$ cat config.mk
export PLATFORM = ihp-sg13g2
export DESIGN_NAME = sample_serializer_flat
export DESIGN_NICKNAME = d
export VERILOG_FILES = /design/src/rtl/sample_serializer_pkg.sv /design/src/rtl/sample_serializer_if.sv /design/src/rtl/up_counter.sv /design/src/rtl/sample_serializer.sv /design/src/flat_wrapper.sv
export SDC_FILE = /design/constraint.sdc
export NUM_CORES = 1
export LEC_CHECK = 0
export BUFFER_PORTS_ARGS = -buffer_cell sg13g2_buf_2
export CORE_MARGIN = 20
export CORE_UTILIZATION = 28
export DETAILED_ROUTE_END_ITERATION = 6
export GPL_TIMING_DRIVEN = 1
export REMOVE_ABC_BUFFERS = 1
export SETUP_SLACK_MARGIN = 0.02
export SYNTH_ARGS = -nofsm -noshare
export SYNTH_HDL_FRONTEND = slang
export SYNTH_SLANG_ARGS = --single-unit
$ cat constraint.sdc
create_clock -name clk -period 3.4 [get_ports clk]
set_input_delay 0.51 -clock clk [delete_from_list [all_inputs] [get_ports clk]]
set_output_delay 0.51 -clock clk [all_outputs]
set_load 0.02 [all_outputs]
$ cat src/rtl/sample_serializer_pkg.sv
// Shared constants for the sample serializer: FSM encoding, default sample
// size, byte ordering and a small width helper.
package sample_serializer_pkg;

    // Bytes in one FIFO sample word.
    localparam int SAMPLE_BYTES = 6;

    // Bytes leave the serializer least-significant first.
    localparam bit BYTE_ORDER_LSB_FIRST = 1'b1;

    // FSM encoding; kept as plain constants so older tools can share it.
    localparam logic [0:0] ST_IDLE = 1'b0;
    localparam logic [0:0] ST_SEND = 1'b1;

    // Byte-index width; never zero so a one-byte sample still elaborates.
    function automatic int idx_width(input int n);
        return (n > 1) ? $clog2(n) : 1;
    endfunction

endpackage

$ cat src/rtl/sample_serializer_if.sv
// FIFO read port and FX2 byte handshake grouped into one bundle.
// The serializer uses the master view, the surrounding logic the slave view.
interface sample_serializer_if
    import sample_serializer_pkg::*;
#(
    parameter int NBYTES = SAMPLE_BYTES
);
    logic                  sample_rdy;
    logic [8*NBYTES-1:0]   sample;
    logic                  sample_ack;
    logic                  data_rdy;
    logic [7:0]            data;
    logic                  data_ack;

    modport master (
        input  sample_rdy, sample, data_ack,
        output sample_ack, data_rdy, data
    );

    modport slave (
        output sample_rdy, sample, data_ack,
        input  sample_ack, data_rdy, data
    );
endinterface

$ cat src/rtl/up_counter.sv
// Generic wrapping up-counter with enable; rolls over silently at 2^W-1.
module up_counter #(
    parameter int W = 16
) (
    input  logic         clk,
    input  logic         reset,
    input  logic         en,
    output logic [W-1:0] count
);
    logic [W-1:0] count_q;
    logic [W-1:0] count_d;

    // Next count: advance by one when enabled, natural modulo-2^W wrap.
    always_comb begin
        count_d = count_q;
        if (en) begin
            count_d = count_q + W'(1);
        end
    end

    // Count register.
    always_ff @(posedge clk or posedge reset) begin
        if (reset) begin
            count_q <= '0;
        end else begin
            count_q <= count_d;
        end
    end

    assign count = count_q;
endmodule

$ cat src/rtl/sample_serializer.sv
// Pops 8*NBYTES-bit samples from a show-ahead FIFO and streams them as bytes
// over a ready/accept handshake. The next sample is loaded on the same edge
// that the last byte of the current one is accepted, so a non-empty FIFO
// never produces an idle cycle on the byte side.
module sample_serializer
    import sample_serializer_pkg::*;
#(
    parameter int NBYTES = SAMPLE_BYTES,
    parameter int CNT_W  = 16
) (
    input  logic                clk,
    input  logic                reset,
    sample_serializer_if.master bus,
    output logic                busy,
    output logic [CNT_W-1:0]    samples_sent
);
    localparam int                IDX_W    = idx_width(NBYTES);
    localparam int                SW       = 8 * NBYTES;
    localparam logic [IDX_W-1:0]  LAST_IDX = IDX_W'(NBYTES - 1);

    logic [0:0]       state_q, state_d;
    logic [IDX_W-1:0] idx_q, idx_d;
    logic [SW-1:0]    shift_q, shift_d;
    logic [SW-1:0]    shift_adv;
    logic [7:0]       head_byte;

    logic send;
    logic idx_valid;
    logic last_byte;
    logic accept;
    logic accept_last;
    logic load;

    assign send        = (state_q == ST_SEND);
    assign idx_valid   = (idx_q <= LAST_IDX);
    assign last_byte   = (idx_q == LAST_IDX);
    assign accept      = send & bus.data_ack;
    assign accept_last = accept & last_byte;
    // Load from IDLE, or chain straight into the next sample on the final byte.
    assign load        = ((state_q == ST_IDLE) & bus.sample_rdy)
                       | (accept_last & bus.sample_rdy);

    // The outgoing byte always sits at one end of the held word; each accepted
    // byte shifts the next one into that position.
    generate
        if (BYTE_ORDER_LSB_FIRST) begin : g_lsb_first
            assign head_byte = shift_q[7:0];
            assign shift_adv = shift_q >> 8;
        end else begin : g_msb_first
            assign head_byte = shift_q[SW-1 -: 8];
            assign shift_adv = shift_q << 8;
        end
    endgenerate

    // Next-state: load a new word, advance one byte per accept, or drop to IDLE.
    always_comb begin
        state_d = state_q;
        idx_d   = idx_q;
        shift_d = shift_q;
        if (load) begin
            state_d = ST_SEND;
            idx_d   = '0;
            shift_d = bus.sample;
        end else if (send) begin
            if (!idx_valid) begin
                // Out-of-range index cannot happen in normal operation; recover.
                state_d = ST_IDLE;
                idx_d   = '0;
            end else if (accept) begin
                if (last_byte) begin
                    state_d = ST_IDLE;
                    idx_d   = '0;
                end else begin
                    idx_d   = idx_q + IDX_W'(1);
                    shift_d = shift_adv;
                end
            end
        end
    end

    // State, byte index and held sample registers.
    always_ff @(posedge clk or posedge reset) begin
        if (reset) begin
            state_q <= ST_IDLE;
            idx_q   <= '0;
            shift_q <= '0;
        end else begin
            state_q <= state_d;
            idx_q   <= idx_d;
            shift_q <= shift_d;
        end
    end

    // Completed-sample counter for host diagnostics.
    up_counter #(
        .W (CNT_W)
    ) u_sent_cnt (
        .clk   (clk),
        .reset (reset),
        .en    (accept_last),
        .count (samples_sent)
    );

    // The FIFO must not be popped while reset holds the FSM in IDLE.
    assign bus.sample_ack = load & ~reset;
    assign bus.data_rdy   = send;
    assign bus.data       = head_byte;
    assign busy           = send;
endmodule
$ cat src/flat_wrapper.sv
// flat-port wrapper written by rule: the top's interface ports become plain ports
module sample_serializer_flat import sample_serializer_pkg::*;
#(
    parameter int NBYTES = SAMPLE_BYTES,
    parameter int CNT_W  = 16
)
  (clk, reset, busy, samples_sent, bus_sample_rdy, bus_sample, bus_data_ack, bus_sample_ack, bus_data_rdy, bus_data);
  sample_serializer_if #(.NBYTES(NBYTES)) bus_i ();
  input  logic clk;
  input  logic reset;
  output logic busy;
  output logic [CNT_W-1:0] samples_sent;
  input wire logic [$bits(bus_i.sample_rdy)-1:0] bus_sample_rdy;
  input wire logic [$bits(bus_i.sample)-1:0] bus_sample;
  input wire logic [$bits(bus_i.data_ack)-1:0] bus_data_ack;
  output wire logic [$bits(bus_i.sample_ack)-1:0] bus_sample_ack;
  output wire logic [$bits(bus_i.data_rdy)-1:0] bus_data_rdy;
  output wire logic [$bits(bus_i.data)-1:0] bus_data;
  assign bus_i.sample_rdy = bus_sample_rdy;
  assign bus_i.sample = bus_sample;
  assign bus_i.data_ack = bus_data_ack;
  assign bus_sample_ack = bus_i.sample_ack;
  assign bus_data_rdy = bus_i.data_rdy;
  assign bus_data = bus_i.data;
  sample_serializer #(.NBYTES(NBYTES), .CNT_W(CNT_W)) u_core (.clk(clk), .reset(reset), .bus(bus_i), .busy(busy), .samples_sent(samples_sent));
endmodule
==> results_dict.tcl, run 1 <==
set metrics [dict create \
    worst_setup_hold_path_clk_slew_ps 30 \
    finalWorstPathRequiredPeriod_ps 2050 \
    slew_viol_final 0 \
    timing.critical_path.from_type "input pin" \
    yosys-top-cells-area "dfrbpq_1 55%, nand3_1 12%, o21ai_1 7.5%, nand2_1 6.4%, mux2_1 3.0%" \
    gr-total-overflow 0 \
    setup.worst_path.end_class "output pin" \
    taps 0 \
    netlist_instances 355 \
    cts-root-buf "buf_8" \
    postCtsResizedCells 0 \
    cp.arrival_ps 1540 \
    power_mw 2.99 \
    crit_path_setup_slack_layout_ps 1350 \
    critical_path_class "in2out" \
    yosys_register_bits 68 \
    post-cts-setup-buffers 0 \
    r2r-start "u_core.idx_q[0]" \
    synth_commonest_cells "79 x nand3_1, 68 x dfrbpq_1, 53 x nand2_1" \
    clock_skew_ps 4.30 \
    cts_sinks 68 \
    syn-cell-area_sq_mm 0.00605 \
    numPlacedInstances 440 \
    placement_cell_area_sq_mm 0.00674 \
    vias_per_cell 5.83 \
    clock_tree.buffer_depth 2 \
    ir_worst_vdd_mv 2.92 \
    dpl_worst_slack_ps 1340 \
    post-route-util 0.359 \
    cts.hold.buffers_added 0 \
    die_h_microns 187 \
    clock_latency_ps 290 \
    hold_path_depth 1 \
    final_cell_count_no_fill 469 \
    post_route_cells_drive_above_1_share 0.213 \
    remaining_drc_errors 0 \
    setup.reg_to_reg.worst_slack_ps 1750 \
    cts_made_buffers 17 \
    drv_cap 0 \
    final_nets 511 \
    globalplace.congestion 0.505 \
    final.setup.tns_ps 0 \
    drt_wl_total_microns 12700 \
    status "finished, violations left" \
    largest_net_degree_at_the_start_of_global_routing 17 \
    rows 38 \
    worst_slew_margin_rel 0.845 \
    period_share 0.603 \
    grt_pass1_vias 2967 \
    area_growth_pct 25.0 \
    nFillCells 1359 \
    initial_standard_cell_utilization_of_the_core 0.287 \
    timing_worst_slew_pin_value_ps 388 \
    first_pass_iters 4 \
    grt_first_pass_wirelength_microns 19600 \
    timing.hold.worst.start "u_core.u_sent_cnt.count[15]" \
    setup_violations 0 \
    core_region_area_sq_mm 0.0210 \
    power_density_mw_per_mm2 396 \
    final_design_area_no_fill_sq_mm 0.00756 \
    detailedRoute.firstIterationViolations 90 \
    routed_wire_length_per_instance_microns 27.0 \
    worstPathMaxFanout 7 \
    antenna_cells 0 \
    synthDominantCellAreaShare 0.551 \
    ctsHtreeMaxLevel 4 \
    antenna_found_initial 0 \
    failing_checks "max-fanout violations" \
    rsz0062_at_grt "no" \
    worstRegToRegCells 7 \
    detailed_place_hpwl_microns 10100 \
    cellLeakagePower_nw 886 \
    yosysUniqueCellTypes 26 \
    synth_area_per_cell_sq_um 17.0 \
    drt.antenna.violating_nets 0 \
    r2r-end "u_core.shift_q[3]" \
    crit_required_ps 2890 \
    hold_end "u_core.u_sent_cnt.count[15]" \
    routed-via-count 2736 \
    synth_seq_area_share 0.551 \
    grt_use_total 0.0512 \
    die-width_microns 187 \
    final-hold-violation-count 0 \
    synth_warnings 1 \
    postSynth.topFlopCell "dfrbpq_1" \
    holdCritPathClass "reg2reg" \
    drv_fanout 1 \
    tritoncts "built" \
    hold-worst-slack_ps 275 \
    port-buffer-count 78 \
    cell_with_the_most_instances_after_synthesis "nand3_1" \
    largest_area_contributor_in_the_netlist "dfrbpq_1" \
    pin_count 79 \
    floorplan.die_area_sq_mm 0.0349 \
    achievable-frequency_mhz 488 \
]
==> cells by family after synthesis <==
| kind of cell | after synthesis | synth area share |
|---|---|---|
| DFF | 68 | 0.551 |
| buffers and inverters | 43 | 0.0597 |
| and+or+nand+nor | 163 | 0.238 |
| muxes | 10 | 0.0300 |
| AOI/OAI and AO/OA | 55 | 0.0825 |
| xor gates and xnor gates | 16 | 0.0384 |
==> sequential cells by signal, indices dropped and copies added (netlist names) <==
register	flops
u_core.u_sent_cnt.count	16
u_core.bus.data_rdy	1
u_core.shift_q	48
u_core.idx_q	3
==> layout by cell type, fill, tap and decap left out <==
cell type and instances:
a21oi_1 5, and2_1 2, and3_1 1, and4_1 1, buf_1 42, buf_16 16, buf_2 78, buf_8 1
dfrbpq_1 68, inv_1 20, mux2_1 10, nand2_1 53, nand2_2 1, nand2b_1 4, nand3_1 79, nand3b_1 1
nand4_1 3, nor2_1 5, nor2b_1 2, nor2b_2 1, nor3_1 6, nor4_2 3, o21ai_1 50, or4_1 1
xnor2_1 7, xor2_1 9
==> power by group <==
group          internal (mW)  switching, mW  total, mW
Clock                  0.713          0.287       1.00
Combinational          0.206          0.305      0.511
Sequential              1.40         0.0822       1.48
Total                   2.32          0.674       2.99
==> routing by layer <==
layer | wire length [microns] | vias up | global-route usage
Metal5 | 0 | - | 0
Metal2 | 6870 | 1229 | 0.125
Metal4 | 76 | 0 | 0.000260
Metal1 | - | 1487 | -
Metal3 | 5730 | 20 | 0.0837
==> cell type report <==
cell class	count	area [sq um]	share of cell area
flip-flops and latches	68	3330	0.441
multi-input cells	244	2350	0.311
repair buffers	120	1010	0.134
clock buffers	17	749	0.0992
clock inverters	12	65.3	0.00865
inverters	8	43.5	0.00576
==> how the worst max path moves through the flow <==
stage | slack (ps) | startpoint | to | depth (start not counted)
after detailed placement | 1340 | bus_data_ack | bus_sample_ack | 6
after CTS | 1330 | u_core.idx_q[0] | bus_sample_ack | 5
after global routing | 1230 | u_core.idx_q[0] | bus_sample_ack | 5
final | 1350 | bus_data_ack | bus_sample_ack | 6
after global placement | 1420 | bus_data_ack | bus_sample_ack | 6
after floorplan | 630 | bus_data_ack | bus_sample_ack | 4
==> worst max-delay path, cell delays in order <==
cell and delay (ps):
buf_2 80, nand2_1 140, o21ai_1 340, and2_1 250, and2_1 120, buf_2 100
Note: power is estimated with default switching activity, not from simulation.
==> run 2: changes to the inputs <==
Clock period 3.4 ns to 2.1 ns, I/O delays scaled along.
==> results_dict.tcl, run 2 (synthesis gave the netlist of run 1 again) <==
set metrics [dict create \
    post-route-util 0.360 \
    drt.antenna.violating_nets 0 \
    final-hold-violation-count 0 \
    status "finished, violations left" \
    power_density_mw_per_mm2 640 \
    area_growth_pct 25.3 \
    hold_path_depth 3 \
    remaining_drc_errors 0 \
    grt_first_pass_wirelength_microns 19300 \
    drt_wl_total_microns 12700 \
    hold_end "u_core.shift_q[43]" \
    detailedRoute.firstIterationViolations 112 \
    rows 38 \
    r2r-start "u_core.idx_q[2]" \
    antenna_cells 0 \
    finalWorstPathRequiredPeriod_ps 1620 \
    cts_sinks 68 \
    layout.cells.most_common_list "81 x buf_2, 79 x nand3_1, 68 x dfrbpq_1, 53 x nand2_1, 50 x o21ai_1" \
    rsz0062_at_grt "no" \
    routed-via-count 2751 \
    die_h_microns 187 \
    top_register "u_core.shift_q" \
    dr_wl_metal4_microns 45 \
    crit_required_ps 1780 \
    floorplan.die_area_sq_mm 0.0349 \
    clock_tree.buffer_depth 2 \
    cts-root-buf "buf_8" \
    timing_worst_slew_pin_value_ps 352 \
    setup.worst_path.end_class "output pin" \
    metal2Wirelength_microns 6830 \
    layout_commonest_cell "buf_2" \
    postCtsResizedCells 0 \
    drv_cap 0 \
    drv_fanout 1 \
    timing.hold.worst.start "bus_sample[43]" \
    first_pass_iters 4 \
    port-buffer-count 78 \
    final_nets 513 \
    nFillCells 1368 \
    post_route_cells_drive_above_1_share 0.219 \
    routed_wire_length_per_instance_microns 26.9 \
    gr-total-overflow 0 \
    slew_viol_final 0 \
    grt_pass1_vias 2975 \
    taps 0 \
    setup_violations 0 \
    initial_standard_cell_utilization_of_the_core 0.287 \
    setup.reg_to_reg.worst_slack_ps 650 \
    period_share 0.771 \
    r2r-end "u_core.shift_q[18]" \
    ir_worst_vdd_mv 4.57 \
    globalplace.congestion 0.509 \
    grt_use_total 0.0503 \
    timing.critical_path.from_type "flop" \
    post-cts-setup-buffers 0 \
    worstPathMaxFanout 7 \
    ctsHtreeMaxLevel 4 \
    placement_cell_area_sq_mm 0.00676 \
    largest_register_ffs 48 \
    achievable-frequency_mhz 618 \
    tritoncts "built" \
    holdCritPathClass "in2reg" \
    cp.arrival_ps 1300 \
    pin_count 79 \
    worst_slew_margin_rel 0.859 \
    critical_path_class "reg2out" \
    worstRegToRegCells 7 \
    vias_per_cell 5.84 \
    worst_setup_hold_path_clk_slew_ps 30 \
    final_design_area_no_fill_sq_mm 0.00758 \
    clock_latency_ps 290 \
    largest_net_degree_at_the_start_of_global_routing 17 \
    failing_checks "max-fanout violations" \
    antenna_found_initial 0 \
    die-width_microns 187 \
    detailed_place_hpwl_microns 10000 \
    cts_made_buffers 17 \
    core_region_area_sq_mm 0.0210 \
    clock_skew_ps 7.59 \
    cts.hold.buffers_added 0 \
    route.metal3.wl_microns 5790 \
    cellLeakagePower_nw 883 \
]
-- run 2: cell count changes in the layout (fill, tap and decap cells not counted), sizes merged --
cell  change
buf       +2
-- run 2: worst max path at each step --
stage	startpoint	to	slack, ps	cells after the start
floorplan	bus_data_ack	bus_sample_ack	-280	4
global placement	bus_data_ack	u_core.shift_q[30]	600	8
detailed placement	bus_data_ack	u_core.shift_q[13]	540	8
CTS	u_core.idx_q[0]	bus_sample_ack	470	5
global route	u_core.idx_q[0]	bus_sample_ack	380	5
finish	u_core.idx_q[0]	bus_sample_ack	480	5
-- run 2: routing by layer --
metal	share of wire	global-route usage	vias to the layer above
Metal1	-	-	1487
Metal3	0.46	0.0829	16
Metal4	0.0036	0	0
Metal5	0	0	-
Metal2	0.54	0.122	1248
-- run 2: layout make-up --
class | count | area [sq um] | share of cell area
clock inverter | 12 | 65.3 | 0.00862
clock buffer | 17 | 749 | 0.0989
inverter | 8 | 43.5 | 0.00575
timing repair buffer | 122 | 1030 | 0.136
multi-input combinational | 244 | 2350 | 0.311
sequential | 68 | 3330 | 0.440
-- run 2: metrics by stage --
step           setup TNS [ps]  setup slack (ps)  total power, mW  instances  hold slack [ps]
6_report                    0               481             4.85        471              192
5_1_grt                     0               383             5.05        471              170
4_1_cts                     0               467             4.89        471              181
3_5_place_dp                0               545             3.25        442              271
3_3_place_gp                0               603             3.22        442              270
2_1_floorplan            -805              -283             2.91        320              272
-- run 2: critical path: stages, from the launching register on --
cell and delay [ps]:
dfrbpq_1 260, nand2_1 160, o21ai_1 150, and2_1 210
and2_1 130, buf_2 100
-- run 2: report_power, final --
part           total, mW  switching, mW  internal [mW]
combinational      0.832          0.494          0.339
sequential          2.40          0.133           2.26
clock               1.62          0.462           1.15
==> run 3: changes to the inputs <==
Settings changed: ABC_AREA set to 1.
Clock period 2.1 ns to 1.4 ns, I/O delays scaled along.
==> results_dict.tcl, run 3 <==
set metrics [dict create \
    status "finished, violations left" \
    failing_checks "max-fanout violations" \
    final_cell_count_no_fill 457 \
    setup.reg_to_reg.worst_slack_ps 130 \
    critical_path.n_buffers_inverters 2 \
    ctsHtreeMaxLevel 4 \
    final-hold-violation-count 0 \
    synth_warnings 1 \
    antenna_cells 0 \
    timing.critical_path.mode_cell "nand2_2" \
    pin_count 79 \
    grt_use_total 0.0477 \
    timing.critical_path.slowest_stage_cell "dfrbpq_1" \
    top_register "u_core.shift_q" \
    largest_area_contributor_in_the_netlist "dfrbpq_1" \
    die_h_microns 180 \
    first_pass_iters 4 \
    period_share 0.932 \
    postSynth.topFlopCell "dfrbpq_1" \
    setup.worst_path.end_class "output pin" \
    timing.critical_path.slowest_cell_delay_ps 180 \
    drt_wl_total_microns 11100 \
    critical_path_class "reg2out" \
    synth_area_per_cell_sq_um 17.1 \
    largest_register_ffs 48 \
    remaining_drc_errors 0 \
    vias_per_cell 5.47 \
    netlist_instances 320 \
    r2r-end "u_core.idx_q[2]" \
    clock_skew_ps 2.25 \
    layout_commonest_cell "buf_2" \
    dpl_worst_slack_ps 19.8 \
    worstPathMaxFanout 7 \
    layout.cells.most_common_list "82 x buf_2, 71 x inv_1, 68 x dfrbpq_1, 47 x o21ai_1, 43 x buf_1" \
    setup_violations 0 \
    timing.critical_path.from_type "flop" \
    post_route_cells_drive_above_1_share 0.256 \
    routed-via-count 2502 \
    ir_worst_vdd_mv 9.76 \
    final_nets 499 \
    power_density_mw_per_mm2 1040 \
    die-width_microns 180 \
    critPathTopFamily "simple AND/OR/NAND/NOR gates" \
    timing.critical_path.cells "nand2_2, inv_2, nand4_1, nand2_2, nand2_2, nor2_2, buf_8" \
    synth_seq_area_share 0.607 \
    largest_net_degree_at_the_start_of_global_routing 17 \
    yosys-top-cells-area "dfrbpq_1 61%, o21ai_1 7.8%, a22oi_1 6.9%, inv_1 6.0%, xnor2_1 2.6%" \
    grt_pass1_vias 2599 \
    cp.arrival_ps 1090 \
    r2r-start "u_core.bus.data_rdy" \
    crit_required_ps 1190 \
    tritoncts "built" \
    setup.worst_path.end "bus_sample_ack" \
    syn-cell-area_sq_mm 0.00548 \
    grt_first_pass_wirelength_microns 17000 \
    port-buffer-count 78 \
    clock_tree.buffer_depth 2 \
    cts_made_buffers 17 \
    numPlacedInstances 416 \
    drv_cap 0 \
    routed_wire_length_per_instance_microns 24.4 \
    worst_slew_margin_rel 0.909 \
    detailedRoute.firstIterationViolations 100 \
    worst_setup_hold_path_clk_slew_ps 30 \
    slew_viol_final 0 \
    globalplace.congestion 0.505 \
    area_growth_pct 33.1 \
    floorplan.die_area_sq_mm 0.0324 \
    synth_commonest_cells "68 x dfrbpq_1, 60 x inv_1, 47 x o21ai_1" \
    post-route-util 0.384 \
    detailed_place_hpwl_microns 8730 \
    cts_sinks 68 \
    rows 36 \
    clock_latency_ps 280 \
    cell_with_the_most_instances_after_synthesis "dfrbpq_1" \
    gr-total-overflow 0 \
    drt.antenna.violating_nets 0 \
    cts.hold.buffers_added 0 \
    cts-root-buf "buf_8" \
    timing_worst_slew_pin_value_ps 228 \
    finalWorstPathRequiredPeriod_ps 1300 \
    achievable-frequency_mhz 767 \
    yosysUniqueCellTypes 21 \
    worstRegToRegCells 12 \
    core_region_area_sq_mm 0.0190 \
    holdCritPathClass "in2reg" \
    cellLeakagePower_nw 775 \
    cp.depth 7 \
    yosys_register_bits 68 \
    crit_path_setup_slack_layout_ps 95.5 \
    synthDominantCellAreaShare 0.607 \
    cp-startpoint "u_core.bus.data_rdy" \
    timing.hold.worst.start "bus_sample[44]" \
    antenna_found_initial 0 \
    drv_fanout 1 \
    initial_standard_cell_utilization_of_the_core 0.289 \
    taps 0 \
    rsz0062_at_grt "yes" \
]
## run 3: cell families after synthesis
kind of cell,Yosys count,synth area share
buf+inv,84,0.0950
compound gates,95,0.169
xor+xnor,13,0.0344
flops,68,0.607
simple gates,60,0.0946
## run 3: report_power, final
| group | switching [mW] | internal [mW] |
|---|---|---|
| clock | 0.697 | 1.73 |
| combinational | 0.801 | 0.572 |
| sequential | 0.214 | 3.58 |
| total | 1.71 | 5.89 |
## run 3: worst reg2reg max path, stage delays in order, from the launching register on
cell	delay [ps]
dfrbpq_1	180
nand2_2	50
inv_2	40
nand4_1	150
nand2_2	70
nand2_2	140
buf_1	100
buf_1	70
buf_1	70
buf_1	60
buf_1	70
nand2_1	80
o21ai_1	80
## run 3: worst min path at each step
| stage | endpoint | slack [ps] | cells after the start |
|---|---|---|---|
| 6_report | u_core.shift_q[44] | 100 | 3 |
| 5_1_grt | u_core.shift_q[43] | 80 | 3 |
| 4_1_cts | u_core.shift_q[43] | 80 | 3 |
| 3_5_place_dp | u_core.shift_q[43] | 280 | 2 |
| 3_3_place_gp | u_core.shift_q[43] | 270 | 2 |
| 2_1_floorplan | u_core.shift_q[43] | 270 | 2 |
## run 3: layout make-up
cell class / instances / area (sq um)
Clock buffer: 17 / 749
Multi-Input combinational cell: 168 / 1640
Fill cell: 1222 / 11700
Clock inverter: 12 / 65.3
Timing Repair Buffer: 130 / 1160
Inverter: 62 / 350
Sequential cell: 68 / 3330
## run 3: stage by stage
stage / hold slack, ps / power (mW) / area (sq um) / setup TNS [ps]
final: 98.0 / 7.60 / 7300 / 0
after CTS: 82.0 / 7.64 / 7180 / 0
after floorplan: 266 / 4.59 / 5310 / -26800
after global placement: 275 / 5.12 / 6360 / 0
after global routing: 79.8 / 7.96 / 7300 / -8.26
after detailed placement: 280 / 5.17 / 6360 / 0
## run 3: what timing repair did
item / 4_1_cts / 5_1_grt
pin swaps: 0 / 4
resized for setup: 0 / 6
setup endpoints to repair: 1 / 13
setup buffers: 1 / 12
## run 3: per-layer routing
layer   GRT usage  wire [microns]  up-vias  share of wire
Metal4          0             174        0          0.016
Metal2      0.122            6100     1096           0.55
Metal1          -               -     1371              -
Metal3     0.0742            4870       35           0.44
Metal5          0               0        -              0
